$ cat src/rtl/commit_gather_unit_pkg.sv
// Shared types and sizing for the commit gather path.
// Holds the packet and commit record layouts that the execute side and the
// commit arbiter exchange with commit_gather_unit, plus the warp-to-slot map.
package commit_gather_unit_pkg;

  localparam int unsigned XLEN        = 32;
  localparam int unsigned NUM_THREADS = 4;
  localparam int unsigned NUM_LANES   = 2;
  localparam int unsigned ISSUE_WIDTH = 2;
  localparam int unsigned NUM_WARPS   = 4;
  localparam int unsigned UUID_WIDTH  = 8;
  localparam int unsigned PC_WIDTH    = 32;
  localparam int unsigned NUM_REGS    = 32;

  localparam int unsigned NUM_PACKETS = NUM_THREADS / NUM_LANES;
  localparam int unsigned PID_WIDTH   = (NUM_PACKETS > 1) ? $clog2(NUM_PACKETS) : 1;
  localparam int unsigned NW_WIDTH    = (NUM_WARPS > 1) ? $clog2(NUM_WARPS) : 1;
  localparam int unsigned ISW_WIDTH   = (ISSUE_WIDTH > 1) ? $clog2(ISSUE_WIDTH) : 1;
  localparam int unsigned RD_WIDTH    = $clog2(NUM_REGS);
  localparam int unsigned TIDX_WIDTH  = (NUM_THREADS > 1) ? $clog2(NUM_THREADS) : 1;
  // Lane offset pid*NUM_LANES carries one spare bit above the thread index.
  localparam int unsigned OFF_WIDTH   = $clog2(NUM_THREADS) + 1;

  typedef struct packed {
    logic [UUID_WIDTH-1:0]               uuid;
    logic [NW_WIDTH-1:0]                 wid;
    logic [NUM_LANES-1:0]                tmask;
    logic [PC_WIDTH-1:0]                 pc;
    logic                                wb;
    logic [RD_WIDTH-1:0]                 rd;
    logic [NUM_LANES-1:0][XLEN-1:0]      data;
    logic [PID_WIDTH-1:0]                pid;
    logic                                sop;
    logic                                eop;
  } pkt_data_t;

  typedef struct packed {
    logic [UUID_WIDTH-1:0]               uuid;
    logic [NW_WIDTH-1:0]                 wid;
    logic [NUM_THREADS-1:0]              tmask;
    logic [PC_WIDTH-1:0]                 pc;
    logic                                wb;
    logic [RD_WIDTH-1:0]                 rd;
    logic [NUM_THREADS-1:0][XLEN-1:0]    data;
  } commit_data_t;

  localparam int unsigned PKT_DATAW    = $bits(pkt_data_t);
  localparam int unsigned COMMIT_DATAW = $bits(commit_data_t);

  function automatic logic [ISW_WIDTH-1:0] wid_to_isw(input logic [NW_WIDTH-1:0] wid);
    int unsigned w;
    w = 32'(wid);
    return ISW_WIDTH'(w % ISSUE_WIDTH);
  endfunction

endpackage

$ cat src/rtl/commit_gather_slot.sv
// One issue slot of the commit gather unit: packet accumulator, IDLE/COLLECT
// FSM and the commit output stage.
// Ports:
//   clk, reset        clock, synchronous active-low reset
//   in_valid          packet valid, already filtered for this slot
//   in_data           packet {uuid, wid, tmask, pc, wb, rd, data, pid, sop, eop}
//   in_ready          packet acceptance (valid for any in_data, gated by reset)
//   out_valid/out_data/out_ready  assembled commit record handshake
module commit_gather_slot
  import commit_gather_unit_pkg::*;
#(
  parameter int unsigned OUT_REG = 1
) (
  input  logic         clk,
  input  logic         reset,
  input  logic         in_valid,
  input  pkt_data_t    in_data,
  output logic         in_ready,
  output logic         out_valid,
  output commit_data_t out_data,
  input  logic         out_ready
);

  typedef enum logic {IDLE, COLLECT} state_t;

  state_t                 state, state_n;
  commit_data_t           acc, merged;
  logic                   fire, eop_room;
  logic [OFF_WIDTH-1:0]   lane_off, lane_idx;

  assign fire     = in_valid && in_ready;
  assign in_ready = reset && (!in_data.eop || eop_room);

  // Accumulator merged with the current packet; a sop packet starts from a
  // cleared record so lanes outside its pid never carry stale state.
  always_comb begin
    merged   = acc;
    lane_off = OFF_WIDTH'(in_data.pid) * OFF_WIDTH'(NUM_LANES);
    lane_idx = '0;
    if (in_data.sop || NUM_PACKETS == 1) begin
      merged      = '0;
      merged.uuid = in_data.uuid;
      merged.wid  = in_data.wid;
      merged.pc   = in_data.pc;
      merged.wb   = in_data.wb;
      merged.rd   = in_data.rd;
    end
    for (int unsigned l = 0; l < NUM_LANES; l++) begin
      lane_idx = lane_off + OFF_WIDTH'(l);
      merged.tmask[lane_idx[TIDX_WIDTH-1:0]] = in_data.tmask[l];
      merged.data[lane_idx[TIDX_WIDTH-1:0]]  = in_data.data[l];
    end
  end

  always_comb begin
    state_n = state;
    if (fire) begin
      if (in_data.eop) begin
        state_n = IDLE;
      end else if (in_data.sop) begin
        state_n = COLLECT;
      end
    end
  end

  always_ff @(posedge clk) begin
    if (!reset) begin
      state <= IDLE;
      acc   <= '0;
    end else begin
      state <= state_n;
      if (fire && !in_data.eop) begin
        acc <= merged;
      end
    end
  end

  if (OUT_REG != 0) begin : g_out_reg
    logic         ov;
    commit_data_t od;

    // Drain and refill may happen in the same cycle.
    assign eop_room = !ov || out_ready;

    always_ff @(posedge clk) begin
      if (!reset) begin
        ov <= 1'b0;
      end else if (fire && in_data.eop) begin
        ov <= 1'b1;
      end else if (out_ready) begin
        ov <= 1'b0;
      end
    end

    always_ff @(posedge clk) begin
      if (fire && in_data.eop) begin
        od <= merged;
      end
    end

    assign out_valid = ov;
    assign out_data  = od;
  end else begin : g_out_comb
    assign eop_room  = out_ready;
    assign out_valid = reset && in_valid && in_data.eop;
    assign out_data  = merged;
  end

  a_sop_in_collect: assert property (@(posedge clk) disable iff (!reset)
    !(fire && in_data.sop && state == COLLECT));
  a_nonsop_in_idle: assert property (@(posedge clk) disable iff (!reset)
    !(fire && !in_data.sop && state == IDLE));
  a_wid_change: assert property (@(posedge clk) disable iff (!reset)
    !(fire && state == COLLECT && in_data.wid != acc.wid));

endmodule

$ cat src/rtl/commit_gather_unit.sv
// Commit gather unit: reassembles NUM_LANES-wide execute result packets into
// NUM_THREADS-wide commit records, one stream per issue slot.
// Block input b serves slots with isw % BLOCK_SIZE == b; slot = wid % ISSUE_WIDTH.
// Ports:
//   clk, reset                    clock, synchronous active-low reset
//   pkt_in_valid/data/ready       BLOCK_SIZE execute packet streams
//   commit_out_valid/data/ready   ISSUE_WIDTH assembled commit streams
//   perf_stall_cycles, perf_packets  only with COMMIT_GATHER_PERF_EN defined
module commit_gather_unit
  import commit_gather_unit_pkg::*;
#(
  parameter int unsigned BLOCK_SIZE = 1,
  parameter int unsigned OUT_REG    = 1
) (
  input  logic                                     clk,
  input  logic                                     reset,
  input  logic [BLOCK_SIZE-1:0]                    pkt_in_valid,
  input  logic [BLOCK_SIZE-1:0][PKT_DATAW-1:0]     pkt_in_data,
  output logic [BLOCK_SIZE-1:0]                    pkt_in_ready,
  output logic [ISSUE_WIDTH-1:0]                   commit_out_valid,
  output logic [ISSUE_WIDTH-1:0][COMMIT_DATAW-1:0] commit_out_data,
  input  logic [ISSUE_WIDTH-1:0]                   commit_out_ready
`ifdef COMMIT_GATHER_PERF_EN
  ,
  output logic [ISSUE_WIDTH-1:0][31:0]             perf_stall_cycles,
  output logic [31:0]                              perf_packets
`endif
);

  pkt_data_t              pkt     [BLOCK_SIZE];
  logic [ISW_WIDTH-1:0]   pkt_isw [BLOCK_SIZE];
  logic [ISSUE_WIDTH-1:0] slot_valid, slot_ready, ready_sel;

  for (genvar b = 0; b < BLOCK_SIZE; b++) begin : g_in
    logic r;
    assign pkt[b]     = pkt_data_t'(pkt_in_data[b]);
    assign pkt_isw[b] = wid_to_isw(pkt[b].wid);

    always_comb begin
      r = 1'b0;
      for (int unsigned i = b; i < ISSUE_WIDTH; i += BLOCK_SIZE) begin
        r = r | ready_sel[i];
      end
    end
    assign pkt_in_ready[b] = r;
  end

  for (genvar i = 0; i < ISSUE_WIDTH; i++) begin : g_slot
    localparam int unsigned B = i % BLOCK_SIZE;
    commit_data_t od;

    assign slot_valid[i] = pkt_in_valid[B] && (pkt_isw[B] == ISW_WIDTH'(i));
    assign ready_sel[i]  = slot_ready[i] && (pkt_isw[B] == ISW_WIDTH'(i));

    commit_gather_slot #(
      .OUT_REG (OUT_REG)
    ) u_slot (
      .clk       (clk),
      .reset     (reset),
      .in_valid  (slot_valid[i]),
      .in_data   (pkt[B]),
      .in_ready  (slot_ready[i]),
      .out_valid (commit_out_valid[i]),
      .out_data  (od),
      .out_ready (commit_out_ready[i])
    );

    assign commit_out_data[i] = od;
  end

`ifdef COMMIT_GATHER_PERF_EN
  logic [31:0] fire_cnt;

  always_comb begin
    fire_cnt = '0;
    for (int unsigned b = 0; b < BLOCK_SIZE; b++) begin
      fire_cnt = fire_cnt + 32'(pkt_in_valid[b] && pkt_in_ready[b]);
    end
  end

  always_ff @(posedge clk) begin
    if (!reset) begin
      perf_stall_cycles <= '0;
      perf_packets      <= '0;
    end else begin
      for (int unsigned i = 0; i < ISSUE_WIDTH; i++) begin
        perf_stall_cycles[i] <= perf_stall_cycles[i]
                                + 32'(commit_out_valid[i] && !commit_out_ready[i]);
      end
      perf_packets <= perf_packets + fire_cnt;
    end
  end
`endif

endmodule

$ cat config.mk
export PLATFORM = asap7
export DESIGN_NAME = commit_gather_unit
export DESIGN_NICKNAME = d
export VERILOG_FILES = /design/src/rtl/commit_gather_unit_pkg.sv /design/src/rtl/commit_gather_slot.sv /design/src/rtl/commit_gather_unit.sv
export SDC_FILE = /design/constraint.sdc
export NUM_CORES = 1
export LEC_CHECK = 0
export BUFFER_PORTS_ARGS = -buffer_cell BUFx2_ASAP7_75t_R
export CAP_MARGIN = 40
export CELL_PAD_IN_SITES_DETAIL_PLACEMENT = 1
export CELL_PAD_IN_SITES_GLOBAL_PLACEMENT = 1
export CORE_MARGIN = 1.2
export CORE_UTILIZATION = 45
export CORNER = TC
export DETAILED_ROUTE_END_ITERATION = 8
export GPL_TIMING_DRIVEN = 0
export PLACE_DENSITY_LB_ADDON = 0.3
export SLEW_MARGIN = 40
export SYNTH_ARGS = -nofsm -noshare
export SYNTH_HDL_FRONTEND = slang
export SYNTH_SLANG_ARGS = --single-unit
$ cat constraint.sdc
# times in ps, capacitances in fF
create_clock -name clk -period 270 [get_ports clk]
set_input_delay 40.5 -clock clk [delete_from_list [all_inputs] [get_ports clk]]
set_output_delay 40.5 -clock clk [all_outputs]
set_load 0.5 [all_outputs]
$ cat asap7_excerpts/config.mk
# Some lines of asap7/config.mk
# The design's config.mk overrides what is set with ?=.
export DONT_USE_CELLS          = *x1p*_ASAP7* *xp*_ASAP7*
export DONT_USE_CELLS          += SDF* ICG*
export PLACE_DENSITY ?= 0.60
export MIN_ROUTING_LAYER       ?= M2
export MIN_CLK_ROUTING_LAYER   ?= M4
export MAX_ROUTING_LAYER       ?= M7
$ cat asap7_excerpts/tech.lef
# Some lines of asap7/lef/asap7_tech_1x_201209.lef
LAYER M2
  TYPE ROUTING ;
  DIRECTION HORIZONTAL ;
  WIDTH 0.018 ;
  PITCH 0.045 0.036 ;
END M2
LAYER M3
  TYPE ROUTING ;
  DIRECTION VERTICAL ;
  PITCH 0.036 ;
  WIDTH 0.018 ;
END M3
LAYER M4
  TYPE ROUTING ;
  DIRECTION HORIZONTAL ;
  PITCH 0.048 ;
  WIDTH 0.024 ;
END M4
LAYER M5
  TYPE ROUTING ;
  DIRECTION VERTICAL ;
  PITCH 0.048 ;
  WIDTH 0.024 ;
END M5
LAYER M6
  TYPE ROUTING ;
  DIRECTION HORIZONTAL ;
  PITCH 0.064 ;
  WIDTH 0.032 ;
END M6
LAYER M7
  TYPE ROUTING ;
  DIRECTION VERTICAL ;
  PITCH 0.064 ;
  WIDTH 0.032 ;
  TYPE ROUTING ;
  DIRECTION VERTICAL ;
END M7
# Some lines of asap7/lef/asap7sc7p5t_28_R_1x_220121a.lef
SITE asap7sc7p5t
  CLASS CORE ;
  SIZE 0.054 BY 0.270 ;
END asap7sc7p5t
$ cat asap7_excerpts/setRC.tcl
# Some lines of asap7/setRC.tcl
# Resistance in kohm and capacitance in fF, per um of wire. Final timing uses extracted values instead.
set_layer_rc -layer M2 -resistance 4.62311E-02 -capacitance 1.84542E-01
set_layer_rc -layer M3 -resistance 3.63251E-02 -capacitance 1.53955E-01
set_layer_rc -layer M4 -resistance 2.03083E-02 -capacitance 1.89434E-01
set_layer_rc -layer M5 -resistance 1.93005E-02 -capacitance 1.71593E-01
set_layer_rc -layer M6 -resistance 1.18619E-02 -capacitance 1.76146E-01
set_layer_rc -layer M7 -resistance 1.25311E-02 -capacitance 1.47030E-01
set_wire_rc -signal -resistance 3.23151E-02 -capacitance 1.73323E-01
set_wire_rc -clock -resistance 5.13971E-02 -capacitance 1.44549E-01
$ cat asap7_excerpts/cells.lib
/* An excerpt, not the whole library; the values are those that the flow read. It holds, for a
   selection of cell families, the type with the most total area after synthesis of the first run.
   It also covers part of the worst setup path after layout of the first run. Delay tables are given
   for some arcs of that path, cut to the rows and columns near its slews and loads. Where several
   tables fit an arc's edges, the slowest sets its delay; tables that set no delay on this path are
   left out. Further tables are examples, with their first few index points only. All files have the
   units and conditions of the first. Everything else is left out. */
/* asap7/lib/NLDM/asap7sc7p5t_AO_RVT_TT_nldm_211120.lib.gz */
library (asap7sc7p5t_AO_RVT_TT_nldm_211120) {
  delay_model : table_lookup;
  capacitive_load_unit (1,ff);
  leakage_power_unit : "1pW";
  time_unit : "1ps";
  voltage_unit : "1V";
  input_threshold_pct_fall : 50;
  input_threshold_pct_rise : 50;
  nom_temperature : 25;
  nom_voltage : 0.7;
  output_threshold_pct_fall : 50;
  output_threshold_pct_rise : 50;
  slew_lower_threshold_pct_fall : 10;
  slew_lower_threshold_pct_rise : 10;
  slew_upper_threshold_pct_fall : 90;
  slew_upper_threshold_pct_rise : 90;
  operating_conditions (PVT_0P7V_25C) {
    process : 1;
    temperature : 25;
    voltage : 0.7;
  }
  power_lut_template (power_template_7x7_x1) {
    variable_1 : input_transition_time;
    variable_2 : total_output_net_capacitance;
  }
  cell (AOI21x1_ASAP7_75t_R) {
    area : 0.11664;
    leakage_power () {
      value : 126.959;
    }
    pin (Y) {
      direction : output;
      function : "(!A1 * !B) + (!A2 * !B)";
      internal_power () {
        related_pin : "B";
        when : "(!A1 * !A2)";
        rise_power (power_template_7x7_x1) {
          index_1 ("5, 10, 20");
          index_2 ("0.36, 0.72");
          values ( \
            "0.253657, 0.257604", \
            "0.247912, 0.252821", \
            "0.24765, 0.247589" \
          );
        }
      }
    }
    pin (A1) {
      direction : input;
      capacitance : 1.11252;
    }
    pin (A2) {
      direction : input;
      capacitance : 0.963289;
    }
    pin (B) {
      direction : input;
      capacitance : 1.13437;
    }
  }
}
/* asap7/lib/NLDM/asap7sc7p5t_INVBUF_RVT_TT_nldm_220122.lib.gz */
library (asap7sc7p5t_INVBUF_RVT_TT_nldm_211120) {
  lu_table_template (delay_template_7x7_x1) {
    variable_1 : input_net_transition;
    variable_2 : total_output_net_capacitance;
  }
  cell (BUFx6f_ASAP7_75t_R) {
    area : 0.1458;
    pin (Y) {
      direction : output;
      function : "A";
      timing () {
        related_pin : "A";
        timing_sense : positive_unate;
        timing_type : combinational;
        cell_fall (delay_template_7x7_x1) {
          index_1 ("10, 20, 40, 80");
          index_2 ("2.88, 5.76, 11.52, 23.04");
          values ( \
            "17.6858, 19.9362, 23.7036, 30.4251", \
            "21.2604, 23.4789, 27.2467, 33.9522", \
            "27.2737, 29.6023, 33.501, 40.2615", \
            "35.5785, 38.1133, 42.1747, 49.1103" \
          );
        }
      }
    }
    pin (A) {
      direction : input;
      capacitance : 1.20287;
    }
  }
  cell (INVx1_ASAP7_75t_R) {
    area : 0.04374;
    leakage_power () {
      value : 51.1588;
    }
    pin (Y) {
      direction : output;
      function : "!A";
    }
    pin (A) {
      direction : input;
      capacitance : 0.619928;
    }
  }
}
/* asap7/lib/NLDM/asap7sc7p5t_OA_RVT_TT_nldm_211120.lib.gz */
library (asap7sc7p5t_OA_RVT_TT_nldm_211120) {
  lu_table_template (delay_template_7x7_x1) {
    variable_1 : input_net_transition;
    variable_2 : total_output_net_capacitance;
  }
  cell (OA211x2_ASAP7_75t_R) {
    area : 0.11664;
    leakage_power () {
      value : 158.446;
    }
    pin (Y) {
      direction : output;
      function : "(A1 * B * C) + (A2 * B * C)";
      timing () {
        related_pin : "C";
        timing_sense : positive_unate;
        timing_type : combinational;
        when : "(A1 * A2 * B)";
        cell_fall (delay_template_7x7_x1) {
          index_1 ("10, 20, 40");
          index_2 ("1.44, 2.88");
          values ( \
            "38.6479, 42.7264", \
            "42.104, 46.1781", \
            "49.774, 53.8421" \
          );
        }
      }
    }
    pin (A1) {
      direction : input;
      capacitance : 0.488092;
    }
    pin (A2) {
      direction : input;
      capacitance : 0.516908;
    }
    pin (B) {
      direction : input;
      capacitance : 0.393812;
    }
    pin (C) {
      direction : input;
      capacitance : 0.404454;
    }
  }
}
/* asap7/lib/NLDM/asap7sc7p5t_SEQ_RVT_TT_nldm_220123.lib */
library (asap7sc7p5t_SEQ_RVT_TT_nldm_220123) {
  lu_table_template (delay_template_7x7) {
    variable_1 : input_net_transition;
    variable_2 : total_output_net_capacitance;
  }
  power_lut_template (passive_power_template_7x1) {
    variable_1 : input_transition_time;
  }
  cell (DFFHQNx1_ASAP7_75t_R) {
    area : 0.2916;
    leakage_power () {
      value : 229.737;
    }
    pin (QN) {
      direction : output;
      function : "IQN";
      timing () {
        related_pin : "CLK";
        timing_sense : non_unate;
        timing_type : rising_edge;
        cell_fall (delay_template_7x7) {
          index_1 ("5, 10, 20, 40");
          index_2 ("1.44, 2.88");
          values ( \
            "50.6291, 58.9449", \
            "52.3665, 60.6831", \
            "55.6394, 63.9543", \
            "61.2689, 69.5821" \
          );
        }
      }
    }
    pin (CLK) {
      direction : input;
      capacitance : 0.474736;
      internal_power () {
        when : "(!D * !QN)";
        fall_power (passive_power_template_7x1) {
          index_1 ("5, 10, 20");
          values ( \
            "0.573837, 0.570405, 0.564506" \
          );
        }
      }
    }
    pin (D) {
      direction : input;
      capacitance : 0.558822;
    }
    ff (IQN,IQNN) {
      clocked_on : "CLK";
      next_state : "!D";
    }
  }
}
/* asap7/lib/NLDM/asap7sc7p5t_SIMPLE_RVT_TT_nldm_211120.lib.gz */
library (asap7sc7p5t_SIMPLE_RVT_TT_nldm_211120) {
  lu_table_template (delay_template_7x7_x1) {
    variable_1 : input_net_transition;
    variable_2 : total_output_net_capacitance;
  }
  cell (AND4x1_ASAP7_75t_R) {
    area : 0.10206;
    pin (Y) {
      direction : output;
      function : "(A * B * C * D)";
      timing () {
        related_pin : "A";
        timing_sense : positive_unate;
        timing_type : combinational;
        cell_fall (delay_template_7x7_x1) {
          index_1 ("5, 10");
          index_2 ("0.72, 1.44");
          values ( \
            "14.0248, 16.6808", \
            "15.8828, 18.5594" \
          );
        }
      }
    }
    pin (A) {
      direction : input;
      capacitance : 0.59462;
    }
    pin (B) {
      direction : input;
      capacitance : 0.552521;
    }
    pin (C) {
      direction : input;
      capacitance : 0.549304;
    }
    pin (D) {
      direction : input;
      capacitance : 0.567779;
    }
  }
}
# Word-level counts from Yosys, hierarchy flattened
# Cells that the tools add are included.
[totals]
output_inout_bits = 363
register_bits = 722
inputBits = 122
wordCells = 94
[classes]
n_addsub = 1
n_mux = 22
bitwise = 2
reduce_logical = 23
order_cmp = 4
[op_table]
columns = ["op", "count"]
rows = [
  ["bitwise mux 128 bit", 4],
  ["2-to-1 mux 180 bit", 2],
  ["demux 32 bit (select 2 bit)", 1],
  ["2-to-1 mux 32 bit", 2],
  ["demux 32 bit (select 1 bit)", 1],
  ["bitwise mux 4 bit", 4],
  ["logical AND 1 bit", 14],
  ["< comparator 2 x 3 -> 1 bit, second input constant", 2],
  ["2-to-1 mux 1 bit", 6],
  [">= comparator 2 x 1 -> 1 bit, second input constant", 2],
  ["logical OR 1 bit", 4],
  ["nonzero test 2 bit", 2],
  ["logical NOT 1 bit", 3],
  ["adder 2 x 1 -> 2 bit, second input constant", 1],
  ["demux 1 bit (select 2 bit)", 1],
  ["demux 1 bit (select 1 bit)", 1],
  ["NOT 1 bit", 1],
  ["OR 1 bit", 1],
]

# Logic depth before layout (Yosys ltp)
# Gate-level depths: netlist of the first run.
[logic_depth]
depth_word = 7
ltp_mapped = 8
depth_no_buf = 4

# Modules after synthesis
# Synthesis of the first run repeated with hierarchy kept, for this count alone.
[hier_totals]
hier_cells = 3755
hier_area_um2 = 484.814
[by_module_without_submodules]
columns = ["mod", "area_per_inst_um2", "seq_area_each_um2", "instances", "cells_each"]
rows = [
  ["commit_gather_slot", 242.203, 105.268, 2, 1875],
  ["commit_gather_unit", 0.408, 0.000, 1, 5],
]

# Worst setup path before layout of the first run
# No wires, ideal clock.
[synth_timing]
path_type = "register to register"
startpoint = "register g_slot[0].u_slot.g_out_reg.ov"
endpoint = "register, netlist name g_slot[0].u_slot.out_data[42]"
required_ps = 249.1
setup_time_ps = 20.9
t_arrival_ps = 221.1
path_buffers = 2
path_slack_ps = 28.1
stages_incl_launch_ff = 7
synth_period_minus_slack_ps = 241.9
path_cell_list = "DFFHQNx1 OR2x2 AND5x2 BUFx6f BUFx3 OA211x2 AOI21x1"
[synth_via]
elab_chain_cells = 6
[synth_lines]
columns = ["item", "line_no", "source"]
rows = [
  ["from (decl)", "commit_gather_slot.sv:79", "logic ov;"],
  ["from (signal assigned)", "commit_gather_slot.sv:87", "ov <= 1'b0;"],
  ["from (signal assigned)", "commit_gather_slot.sv:89", "ov <= 1'b1;"],
  ["from (signal assigned)", "commit_gather_slot.sv:91", "ov <= 1'b0;"],
  ["logical NOT 1 bit", "commit_gather_slot.sv:83", "assign eop_room = !ov || out_ready;"],
  ["logical OR 1 bit", "commit_gather_slot.sv:83", ""],
  ["logical OR 1 bit", "commit_gather_slot.sv:32", "assign in_ready = reset && (!in_data.eop || eop_room);"],
  ["logical AND 1 bit", "commit_gather_slot.sv:32", ""],
  ["logical AND 1 bit", "commit_gather_slot.sv:31", "assign fire = in_valid && in_ready;"],
  ["logical AND 1 bit", "commit_gather_slot.sv:96", "if (fire && in_data.eop) begin"],
]
# No other way between the ends.
# A chain may end at the register's enable or synchronous reset.

# Final worst setup path of the first run
[layout_timing]
startpoint = "register g_slot[1].u_slot.g_out_reg.ov"
endpoint = "register, netlist name g_slot[1].u_slot.out_data[145]"
[layout_via]
elab_chain_cells = 6
[layout_lines]
columns = ["item", "line_no"]
rows = [
  ["from (decl)", "commit_gather_slot.sv:79"],
  ["from (signal assigned)", "commit_gather_slot.sv:87"],
  ["from (signal assigned)", "commit_gather_slot.sv:89"],
  ["from (signal assigned)", "commit_gather_slot.sv:91"],
  ["logical NOT 1 bit", "commit_gather_slot.sv:83"],
  ["logical OR 1 bit", "commit_gather_slot.sv:83"],
  ["logical OR 1 bit", "commit_gather_slot.sv:32"],
  ["logical AND 1 bit", "commit_gather_slot.sv:32"],
  ["logical AND 1 bit", "commit_gather_slot.sv:31"],
  ["logical AND 1 bit", "commit_gather_slot.sv:96"],
]
# No other way between the ends.

# Use of the excerpt's cells after synthesis of the first run
[synth_cells_by_type]
columns = ["cell_type", "count", "total_area_um2"]
rows = [
  ["DFFHQNx1", 722, 210.535],
  ["AOI21x1", 360, 41.990],
  ["OA211x2", 360, 41.990],
  ["INVx1", 718, 31.405],
  ["BUFx6f", 22, 3.208],
  ["AND4x1", 4, 0.408],
  ["other types (17)", 911, 85.351],
  ["all cells", 3097, 414.888],
]

# Slew, load and delay along the final worst setup path of the first run
# Extracted parasitics: loads include the wires, and delays are computed at the effective capacitance, not at the whole load.
[layout_launch]
path_type = "register to register"
launch_clock_arrival_ps = 95.5
[layout_path_arcs]
columns = ["cell_type", "arc", "edges", "wire_delay_in_ps", "in_slew_ps", "output_load_fF", "arc_delay_ps", "t_out_ps"]
rows = [
  ["DFFHQNx1", "CLK to QN", "rise to fall", 0.0, 16.5, 1.91, 57.1, 152.7],
  ["BUFx3", "A to Y", "fall to fall", 0.2, 28.9, 1.60, 25.0, 177.8],
  ["OA21x2", "A1 to Y", "fall to fall", 0.1, 9.0, 0.73, 23.1, 201.1],
  ["AND4x1", "A to Y", "fall to fall", 0.1, 8.8, 1.27, 17.4, 218.5],
  ["BUFx6f", "A to Y", "fall to fall", 0.1, 12.3, 13.06, 24.4, 243.1],
  ["BUFx6f", "A to Y", "fall to fall", 2.4, 22.2, 4.88, 22.9, 268.3],
  ["BUFx12f", "A to Y", "fall to fall", 1.4, 12.2, 14.82, 20.2, 290.0],
  ["BUFx12f", "A to Y", "fall to fall", 4.7, 21.5, 6.72, 21.9, 316.5],
  ["OA211x2", "C to Y", "fall to fall", 2.1, 11.8, 1.76, 40.1, 358.7],
  ["AOI21x1", "B to Y", "fall to rise", 0.4, 16.7, 0.60, 13.3, 372.4],
]
[layout_path_end]
t_arrival_ps = 372.4
required_ps = 349.3
path_slack_ps = -23.2

==> impl_metrics.csv, run 1 <==
group,metric,value,unit
route,routed_wl,12800,µm
worst_hold_path,hold_start,"pkt_in_data[6]",
synth,yosysWarningCount,1,
global_routing,grt_util_all_layers,0.136,
sta,achievable-frequency,3410,MHz
die,coreArea,908,µm²
worst_hold_path,holdPathStages,5,
power_and_ir_drop,cellPowerDensity,15200,nW/µm²
clock_network,clkLatencyLatePin,97,ps
sta,tns,-1708,ps
synth,synth_area_leader_cell,"DFFHQNx1_ASAP7_75t_R",
status,violations,"negative setup slack",
clock_network,tritoncts,"done",
power_and_ir_drop,netSwitchingFraction,0.267,
final_layout,mostFrequentLayoutCell,"BUFx2_ASAP7_75t_R",
synth,yosys.area_share.adder,0,
power_and_ir_drop,power.sequential.fraction,0.522,
route,route.vias.total,33300,
worst_setup_path,worstPathRequired,349,ps
final_layout,nNetsFinal,4096,
route,detail_route.first_pass.iterations,4,
worst_setup_path,r2r_cells,9,
power_and_ir_drop,clockPowerShare,0.310,
clock_network,root_buffer,"BUFx8_ASAP7_75t_R",
sta,timing.final.hold_violations,0,
global_routing,grt_remaining_overflow,0,
placed_design,dp_worst_setup_slack,-43.8,ps
placed_design,finalWeightedCongestion,0.591,
synth,synth_area_per_cell,0.134,µm²
worst_setup_path,timing.critical_path.arrival,372,ps
status,status,"complete, but fails checks",
power_and_ir_drop,cellInternalPower,0.00572,W
power_and_ir_drop,power.leakage,488,nW
die,io-pin-count,485,
sta,timing.final.crit_period,293,ps
clock_network,numCtsBuffers,40,
die,floorplan.rows,111,
worst_setup_path,worst_setup_path_end_kind,"register",
route,detail_route.wl_per_cell,3.00,µm
global_routing,first_global_vias,30000,
worst_setup_path,timing.rr.end,"g_slot[1].u_slot.out_data[145]",
sta,grt_setup_unrepaired,"yes",
synth,yosys.area_share.simple,0.0651,
synth,ys_ff_latch,722,
synth,largest_family_of_logic_cells_by_synthesized_area,"compound AO/OA/AOI/OAI gates",
power_and_ir_drop,power.ir.vdd_worst,5.35,mV
synth,syn_inst,3097,
worst_setup_path,path_class,"reg -> reg",
placed_design,dp.final_hpwl,8870,µm
route,drtAntennaViolNets,0,
final_layout,area_growth_syn_to_layout,23.3,%
route,post_drt_via_cell_ratio,7.77,
synth,post_synthesis_compound_gate_area_fraction,0.299,
sta,report.final.setup_viol,148,
synth,synth_xor_xnor_area_share,0,
route,route.detailed.drc,0,
sta,largest_clock_skew_in_the_final_design,8.89,ps
sta,period_share,1.09,
clock_network,clk_transition_reported_paths,18,ps
worst_setup_path,startpoint,"g_slot[1].u_slot.out_valid",
worst_setup_path,crit_path_max_fanout,10,
final_layout,final.fill_count,6323,
clock_network,tritoncts_num_sinks,722,
die,die_width,32.8,µm
power_and_ir_drop,power,0.00780,W
clock_network,h-tree-depth,2,
final_layout,layout_common_cells,"965 x BUFx2_ASAP7_75t_R, 722 x DFFHQNx1_ASAP7_75t_R, 716 x INVx1_ASAP7_75t_R, 360 x OA211x2_ASAP7_75t_R, 360 x AOI21x1_ASAP7_75t_R",
synth,area_contributors_post_synth,"DFFHQNx1_ASAP7_75t_R 51%, AOI21x1_ASAP7_75t_R 10%, OA211x2_ASAP7_75t_R 10%",
worst_setup_path,r2r_setup_slack,-23,ps
power_and_ir_drop,switchingPower,0.00208,W
die,floorplan.initialDensity,0.457,
worst_hold_path,hold_path.class,"in -> reg",
power_and_ir_drop,comb_power_share,0.168,
worst_setup_path,worst_setup_sp_type,"register",
sta,final_critical_path_setup_slack,-23.2,ps
global_routing,grt_pass1_wl,18100,µm
worst_setup_path,worstSetupEndpoint,"g_slot[1].u_slot.out_data[145]",
synth,postSynthNetCount,3219,
synth,yosysTopAreaCellShare,0.507,
synth,synthDistinctLibCells,23,
sta,worst_pin_slew,94.0,ps
final_layout,insertedDiodeCount,0,
die,floorplan.die_area,1070,µm²
global_routing,grt_max_degree,26,
route,first_iter_violations,696,
worst_setup_path,r2r_path_start,"g_slot[1].u_slot.out_valid",
sta,timing.final.max_slew_violations,0,
sta,slew_headroom,0.706,
synth,synth.yosys.seq_area_share,0.507,
synth,syn-cell-area,415,µm²
final_layout,drive_gt1_frac,0.389,
die,chipHeight,32.8,µm
clock_network,clock_tree.buffer_depth,3,
run,maxCapViolations,0,
placed_design,io_buffers,480,
[worst max-delay path: stages, from the launching register on]
cell and delay (ps):
DFFHQNx1_ASAP7_75t_R 57, BUFx3_ASAP7_75t_R 25, OA21x2_ASAP7_75t_R 23, AND4x1_ASAP7_75t_R 17, BUFx6f_ASAP7_75t_R 24, BUFx6f_ASAP7_75t_R 23, BUFx12f_ASAP7_75t_R 20, BUFx12f_ASAP7_75t_R 22
OA211x2_ASAP7_75t_R 40, AOI21x1_ASAP7_75t_R 13
[area by class of cell]
| class | count | area [µm²] | share of cell area |
|---|---|---|---|
| buffer | 258 | 26.2 | 0.0513 |
| clock buffer | 61 | 16.1 | 0.0315 |
| clock inverter | 10 | 1.46 | 0.00285 |
| inverter | 722 | 31.7 | 0.0620 |
| multi-input combinational | 1393 | 151 | 0.295 |
| sequential | 722 | 211 | 0.412 |
| tap | 278 | 8.11 | 0.0158 |
| timing repair buffer | 837 | 66.3 | 0.130 |
[power groups by stage]
| stage | logic [W] | clock network (W) | registers [W] |
|---|---|---|---|
| after global routing | 0.00139 | 0.00251 | 0.00408 |
| after detailed placement | 0.00120 | 0 | 0.00418 |
| final | 0.00131 | 0.00242 | 0.00407 |
| after CTS | 0.00130 | 0.00242 | 0.00407 |
| after global placement | 0.00119 | 0 | 0.00417 |
| after floorplan | 0.000604 | 0 | 0.00412 |
[per-layer routing]
layer  vias to the layer above  track usage  part of all wire  wire, µm
M6                           0            0                 0         0
M3                        2310        0.281              0.49      6270
M7                           -            0                 0         0
M5                           2       0.0275             0.034       434
M2                       18400        0.314              0.36      4640
M4                         371       0.0369              0.12      1510
M1                       12200            -                 -         -
[state kept, by name, indices dropped and copies added, names as in the netlist]
signal                   count
g_slot.u_slot.acc          360
g_slot.u_slot.out_valid      2
g_slot.u_slot.out_data     360
[cells in the mapped netlist]
| cell type | count |
|---|---|
| DFFHQNx1_ASAP7_75t_R | 722 |
| INVx1_ASAP7_75t_R | 718 |
| AOI21x1_ASAP7_75t_R | 360 |
| OA211x2_ASAP7_75t_R | 360 |
| AO32x1_ASAP7_75t_R | 264 |
| BUFx2_ASAP7_75t_R | 185 |
| NAND2x1_ASAP7_75t_R | 183 |
| AND3x1_ASAP7_75t_R | 90 |
| AO21x1_ASAP7_75t_R | 90 |
| BUFx3_ASAP7_75t_R | 48 |
| BUFx6f_ASAP7_75t_R | 22 |
| OA21x2_ASAP7_75t_R | 14 |
| AND2x2_ASAP7_75t_R | 9 |
| NOR2x1_ASAP7_75t_R | 9 |
| AND4x1_ASAP7_75t_R | 4 |
| BUFx4f_ASAP7_75t_R | 4 |
| INVx2_ASAP7_75t_R | 4 |
| OR3x1_ASAP7_75t_R | 3 |
| OR4x1_ASAP7_75t_R | 3 |
| OR2x2_ASAP7_75t_R | 2 |
| AND4x2_ASAP7_75t_R | 1 |
| AND5x2_ASAP7_75t_R | 1 |
| BUFx12f_ASAP7_75t_R | 1 |
[logic make-up after synthesis]
group | Yosys count
AO/OA/AOI/OAI | 1088
AND/OR/NAND/NOR | 305
flip-flops | 722
buffers and inverters | 982
[timing repair]
action                     4_1_cts  5_1_grt
setup buffers                   13       11
cloned                           7       16
pin swaps                       19      105
resized for setup               63      134
setup endpoints to repair      159      278
hold buffers                   315        0
hold endpoints to repair       716        0
[worst min path at each step]
stage / endpoint
global placement: g_slot[1].u_slot.out_data[165]
CTS: g_slot[1].u_slot.out_valid
floorplan: g_slot[0].u_slot.acc[128]
finish: g_slot[0].u_slot.out_data[3]
global route: g_slot[0].u_slot.acc[174]
detailed placement: g_slot[1].u_slot.out_data[71]
[metrics by stage]
step / instance area (µm²) / hold WS [ps] / util / instances
6_report: 512 / 5.31 / 0.563 / 4281
3_3_place_gp: 458 / 52.6 / 0.504 / 3855
3_5_place_dp: 458 / 53.0 / 0.504 / 3855
5_1_grt: 512 / 1.24 / 0.563 / 4281
4_1_cts: 503 / 0.549 / 0.554 / 4260
2_1_floorplan: 415 / 48.7 / - / 3097
Power figures use the tool's default switching activity.
==> run 2: changes to the inputs <==
- CTS_BUF_LIST: unset -> BUFx16f_ASAP7_75t_R
==> run 2 against run 1 <==
Against the previous run: the flow still finishes with violations (negative setup slack); core utilization is 2.2 points lower; maximum frequency increased by 3.2%; routed wire length is 7.3% lower; worst setup slack improved by 9.1 ps; power shrank 2.5%; critical path depth is the same; global-route usage fell by 0.77 points; sequential share of layout area rose by 1.6 points; critical path type unchanged; largest power group unchanged.
==> impl_metrics.csv, run 2 (same netlist as run 1, synthesis figures left out) <==
group,metric,value,unit
worst_setup_path,timing.rr.end,"g_slot[1].u_slot.out_data[39]",
route,routed_wl,11900,µm
final_layout,insertedDiodeCount,0,
worst_setup_path,r2r_path_start,"g_slot[1].u_slot.out_valid",
final_layout,layout_common_cells,"815 x BUFx2_ASAP7_75t_R, 722 x DFFHQNx1_ASAP7_75t_R, 720 x INVx1_ASAP7_75t_R, 360 x OA211x2_ASAP7_75t_R, 360 x AOI21x1_ASAP7_75t_R",
route,route.detailed.drc,0,
global_routing,first_global_vias,28800,
route,detail_route.wl_per_cell,2.90,µm
power_and_ir_drop,netSwitchingFraction,0.269,
final_layout,ff_latch_area,211,µm²
clock_network,clk_transition_reported_paths,19,ps
clock_network,tritoncts,"done",
route,detail_route.first_pass.iterations,6,
final_layout,drive_gt1_frac,0.360,
clock_network,root_buffer,"BUFx16f_ASAP7_75t_R",
global_routing,grt_remaining_overflow,0,
global_routing,grt_pass1_wl,17200,µm
worst_setup_path,worst_path_largest_cell_delay,58,ps
placed_design,finalWeightedCongestion,0.591,
placed_design,dp_worst_setup_slack,-43.8,ps
power_and_ir_drop,cellPowerDensity,15500,nW/µm²
power_and_ir_drop,power,0.00760,W
sta,report.final.setup_viol,154,
final_layout,final.fill_count,6249,
worst_hold_path,hold_path.class,"in -> reg",
route,route.vias.total,31600,
status,violations,"negative setup slack",
power_and_ir_drop,comb_power_share,0.164,
worst_setup_path,crit_path_frequent_cell,"BUFx6f_ASAP7_75t_R",
worst_setup_path,startpoint,"g_slot[1].u_slot.out_valid",
power_and_ir_drop,switchingPower,0.00205,W
die,floorplan.die_area,1070,µm²
sta,timing.final.hold_violations,0,
sta,achievable-frequency,3520,MHz
die,floorplan.initialDensity,0.457,
run,maxCapViolations,0,
sta,slew_headroom,0.691,
worst_setup_path,worst_setup_sp_type,"register",
route,drtAntennaViolNets,0,
worst_setup_path,r2r_setup_slack,-14,ps
worst_setup_path,worstSetupPathDepth,9,
clock_network,clock_tree.buffer_depth,3,
power_and_ir_drop,cellInternalPower,0.00555,W
sta,final_critical_path_setup_slack,-14.1,ps
final_layout,nNetsFinal,3920,
die,floorplan.rows,111,
global_routing,grt_max_degree,26,
sta,period_share,1.05,
power_and_ir_drop,power.ir.vdd_worst,5.73,mV
worst_setup_path,critical_path.top_delay_family,"buffers and inverters",
route,post_drt_via_cell_ratio,7.70,
die,io-pin-count,485,
clock_network,clkLatencyLatePin,79,ps
worst_setup_path,worstPathRequired,333,ps
power_and_ir_drop,power.leakage,452,nW
placed_design,dp.final_hpwl,8870,µm
clock_network,h-tree-depth,2,
worst_setup_path,r2r_cells,9,
worst_setup_path,timing.critical_path.cells,"BUFx3 > OA21x2 > AND4x1 > BUFx6f > BUFx6f > BUFx12f > BUFx6f > OA211x2 > AOI21x1",
die,die_width,32.8,µm
global_routing,grt_util_all_layers,0.128,
route,first_iter_violations,795,
power_and_ir_drop,clockPowerShare,0.301,
sta,timing.final.crit_period,284,ps
worst_setup_path,timing.critical_path.arrival,347,ps
sta,timing.final.max_slew_violations,0,
power_and_ir_drop,power.sequential.fraction,0.535,
worst_setup_path,path_class,"reg -> reg",
worst_setup_path,worstSetupEndpoint,"g_slot[1].u_slot.out_data[39]",
clock_network,numCtsBuffers,40,
sta,grt_setup_unrepaired,"yes",
final_layout,mostFrequentLayoutCell,"BUFx2_ASAP7_75t_R",
worst_setup_path,cp.buffers_inverters,5,
worst_setup_path,worst_path_max_delay_cell,"DFFHQNx1_ASAP7_75t_R",
final_layout,area_growth_syn_to_layout,18.6,%
placed_design,io_buffers,480,
worst_setup_path,worst_setup_path_end_kind,"register",
clock_network,tritoncts_num_sinks,722,
die,coreArea,908,µm²
sta,worst_pin_slew,99.0,ps
sta,largest_clock_skew_in_the_final_design,7.24,ps
status,status,"complete, but fails checks",
sta,tns,-1123,ps
final_layout,area_occupied_by_multi_input_gates,151,µm²
die,chipHeight,32.8,µm
worst_setup_path,crit_path_max_fanout,10,
[run 2: power groups by stage]
| stage | logic [W] | clock network [W] | registers (W) |
|---|---|---|---|
| after global routing | 0.00133 | 0.00239 | 0.00408 |
| after CTS | 0.00126 | 0.00230 | 0.00407 |
| final | 0.00125 | 0.00229 | 0.00407 |
| after floorplan | 0.000604 | 0 | 0.00412 |
| after detailed placement | 0.00120 | 0 | 0.00418 |
| after global placement | 0.00119 | 0 | 0.00417 |
[run 2: final cells by class]
| class | count | share of cell area |
|---|---|---|
| Sequential cell | 722 | 0.428 |
| Clock buffer | 43 | 0.0280 |
| Multi-Input combinational cell | 1393 | 0.307 |
| Timing Repair Buffer | 660 | 0.101 |
| Clock inverter | 28 | 0.00504 |
| Inverter | 722 | 0.0643 |
| Tap cell | 278 | 0.0165 |
| Buffer | 259 | 0.0503 |
[run 2: timing repair]
item,in CTS,in global routing
hold buffers,161,0
setup endpoints to repair,146,266
pin swaps,15,18
setup buffers,9,3
gates resized for setup,45,48
cloned,3,5
hold endpoints to repair,423,0
[run 2: worst min-delay path, delay by kind of cell]
| kind | cells | cell delay (ps) |
|---|---|---|
| buffers and inverters | 2 | 39 |
| AOI/OAI and AO/OA | 1 | 25 |
[run 2: through the flow]
| stage | hold slack (ps) | cell area [µm²] | util | std cells |
|---|---|---|---|---|
| 2_1_floorplan | 48.7 | 415 | - | 3097 |
| 3_3_place_gp | 52.6 | 458 | 0.504 | 3855 |
| 3_5_place_dp | 53.0 | 458 | 0.504 | 3855 |
| 4_1_cts | 0.708 | 489 | 0.539 | 4098 |
| 5_1_grt | 5.19 | 492 | 0.542 | 4105 |
| 6_report | 7.48 | 492 | 0.542 | 4105 |
[run 2: routing by layer]
metal,track usage,up-vias,wire [µm]
M4,0.0343,338,1250
M6,0,0,0
M2,0.298,17500,4500
M7,0,-,0
M3,0.265,1926,5790
M1,-,11800,-
M5,0.0242,2,369
[run 2: worst min-delay path by stage]
stage                              startpoint                             end  slack [ps]  cells after the start
3_3_place_gp   g_slot[1].u_slot.out_data[165]  g_slot[1].u_slot.out_data[165]          53                      1
2_1_floorplan                 pkt_in_data[67]       g_slot[0].u_slot.acc[128]          49                      1
4_1_cts                       pkt_in_data[11]         g_slot[0].u_slot.acc[8]         0.7                      3
6_report                      pkt_in_data[12]         g_slot[1].u_slot.acc[9]           7                      3
5_1_grt                       pkt_in_data[12]         g_slot[0].u_slot.acc[9]           5                      3
3_5_place_dp    g_slot[1].u_slot.out_data[71]   g_slot[1].u_slot.out_data[71]          53                      1
==> run 3: changes to the inputs <==
- REMOVE_ABC_BUFFERS: unset -> 1
==> run 3 against run 2 <==
Against the previous run: the run still ends with negative setup slack unresolved; clock power is 3% higher; via count is 6.2% higher; register-to-register slack worse by 22 ps; critical path depth is 1 higher; power is 3.0% higher; critical path type unchanged; critical endpoint is now g_slot[1].u_slot.out_data[27].
==> impl_metrics.csv, run 3 (same netlist as run 1, synthesis figures left out) <==
group,metric,value,unit
sta,achievable-frequency,3270,MHz
sta,final_critical_path_setup_slack,-36.3,ps
die,die_width,32.8,µm
sta,timing.final.max_slew_violations,0,
sta,grt_setup_unrepaired,"yes",
route,routed_wl,13200,µm
placed_design,io_buffers,484,
clock_network,tritoncts,"done",
sta,largest_clock_skew_in_the_final_design,8.25,ps
die,chipHeight,32.8,µm
route,route.vias.total,33500,
route,drtAntennaViolNets,0,
placed_design,finalWeightedCongestion,0.554,
sta,report.final.setup_viol,432,
clock_network,clk_transition_reported_paths,21,ps
worst_setup_path,crit_path_max_fanout,7,
power_and_ir_drop,cellPowerDensity,14800,nW/µm²
global_routing,grt_remaining_overflow,0,
worst_setup_path,timing.critical_path.arrival,369,ps
final_layout,utilization,0.585,
sta,worst_pin_slew,214,ps
route,detail_route.first_pass.iterations,4,
worst_setup_path,worstPathRequired,332,ps
global_routing,first_global_vias,31700,
worst_setup_path,worst_setup_path_end_kind,"register",
route,detail_route.wl_per_cell,3.16,µm
sta,timing.final.crit_period,306,ps
clock_network,clock_tree.buffer_depth,3,
die,coreArea,908,µm²
die,floorplan.rows,111,
power_and_ir_drop,power.ir.vdd_worst,6.24,mV
status,status,"complete, but fails checks",
die,floorplan.initialDensity,0.457,
worst_setup_path,path_class,"reg -> reg",
sta,tns,-6825,ps
die,io-pin-count,485,
worst_hold_path,hold_path.class,"in -> reg",
final_layout,nNetsFinal,3981,
sta,timing.final.hold_violations,0,
global_routing,grt_pass1_wl,19000,µm
power_and_ir_drop,power.leakage,562,nW
worst_setup_path,r2r_cells,10,
sta,slew_headroom,0.330,
sta,worst_hold_slack,4.20,ps
clock_network,root_buffer,"BUFx16f_ASAP7_75t_R",
global_routing,grt_max_degree,95,
route,route.detailed.drc,0,
worst_setup_path,worst_setup_sp_type,"register",
clock_network,tritoncts_num_sinks,722,
clock_network,h-tree-depth,2,
placed_design,dp.final_hpwl,8550,µm
status,violations,"negative setup slack",
worst_setup_path,r2r_setup_slack,-36,ps
final_layout,mostFrequentLayoutCell,"DFFHQNx1_ASAP7_75t_R",
worst_setup_path,r2r_path_start,"g_slot[1].u_slot.out_valid",
clock_network,clkLatencyLatePin,82,ps
worst_setup_path,timing.rr.end,"g_slot[1].u_slot.out_data[27]",
final_layout,area_growth_syn_to_layout,27.9,%
worst_setup_path,startpoint,"g_slot[1].u_slot.out_valid",
final_layout,insertedDiodeCount,0,
clock_network,numCtsBuffers,40,
final_layout,drive_gt1_frac,0.373,
route,first_iter_violations,833,
route,post_drt_via_cell_ratio,8.05,
global_routing,grt_util_all_layers,0.140,
final_layout,layout_common_cells,"722 x DFFHQNx1_ASAP7_75t_R, 720 x INVx1_ASAP7_75t_R, 642 x BUFx2_ASAP7_75t_R, 360 x OA211x2_ASAP7_75t_R, 360 x AOI21x1_ASAP7_75t_R",
die,floorplan.die_area,1070,µm²
run,maxCapViolations,0,
final_layout,final.fill_count,6038,
power_and_ir_drop,power,0.00784,W
sta,period_share,1.13,
worst_setup_path,worstSetupEndpoint,"g_slot[1].u_slot.out_data[27]",
-- run 3: cell types whose count changed in the layout (fill, tap and decap cells not counted), sizes merged --
| cell | delta |
|---|---|
| CKINVDC | +1 |
| INV | -2 |
| BUF | +63 |
-- run 3: worst min-delay path by stage --
stage | from | end | slack, ps | cells after the start
after floorplan | reset | g_slot[0].u_slot.acc[170] | 43 | 1
after global placement | g_slot[0].u_slot.out_data[150] | g_slot[0].u_slot.out_data[150] | 53 | 1
after detailed placement | g_slot[0].u_slot.out_data[132] | g_slot[0].u_slot.out_data[132] | 53 | 1
after CTS | reset | g_slot[0].u_slot.acc[39] | 0.3 | 2
after global routing | pkt_in_data[95] | g_slot[1].u_slot.acc[156] | -0.005 | 3
final | pkt_in_data[95] | g_slot[1].u_slot.acc[156] | 4 | 3
-- run 3: metrics by stage --
| step | instances | setup WS, ps | area [µm²] |
|---|---|---|---|
| detailed placement | 3776 | -259 | 466 |
| finish | 4167 | -36.3 | 531 |
| global route | 4167 | -40.8 | 531 |
| CTS | 4138 | -30.8 | 524 |
| floorplan | 2837 | -598 | 393 |
| global placement | 3599 | -1444 | 437 |
-- run 3: area by class of cell --
| type | instances | area (µm²) | share of cell area |
|---|---|---|---|
| Multi-Input combinational cell | 1393 | 151 | 0.285 |
| Timing Repair Buffer | 979 | 111 | 0.210 |
| Inverter | 722 | 32.0 | 0.0603 |
| Clock buffer | 46 | 14.8 | 0.0278 |
| Sequential cell | 722 | 211 | 0.397 |
| Tap cell | 278 | 8.11 | 0.0153 |
| Timing Repair inverter | 1 | 0.117 | 0.000220 |
| Clock inverter | 26 | 2.32 | 0.00437 |
-- run 3: critical path, stage by stage (launching register included) --
cell                  delay [ps]
DFFHQNx1_ASAP7_75t_R          60
NOR2x1_ASAP7_75t_R            20
BUFx3_ASAP7_75t_R             21
OR4x2_ASAP7_75t_R             48
BUFx6f_ASAP7_75t_R            23
BUFx12f_ASAP7_75t_R           20
BUFx12f_ASAP7_75t_R           21
BUFx12f_ASAP7_75t_R           17
BUFx12f_ASAP7_75t_R           17
BUFx12f_ASAP7_75t_R           19
AOI21x1_ASAP7_75t_R           12
-- run 3: power by group --
group	switching [W]	internal, W	total (W)
logic	0.000652	0.000739	0.00139
registers	0.000304	0.00377	0.00407
clock network	0.00116	0.00121	0.00237
-- run 3: per-layer routing --
layer  routed length (µm)  track usage  vias up  part of all wire
M5                    395       0.0246        0             0.030
M6                      0            0        0                 0
M4                   1580       0.0406      397              0.12
M1                      -            -    11900                 -
M2                   4540        0.309    18600              0.34
M3                   6660        0.303     2550              0.51
M7                      0            0        -                 0
-- run 3: repair_timing --
action / CTS / global route
cloned: 33 / 6
hold buffers: 162 / 0
pin swaps: 135 / 70
setup buffers: 104 / 43
endpoints found under the setup margin: 462 / 491
endpoints found under the hold margin: 417 / 0
gates resized for setup: 249 / 112
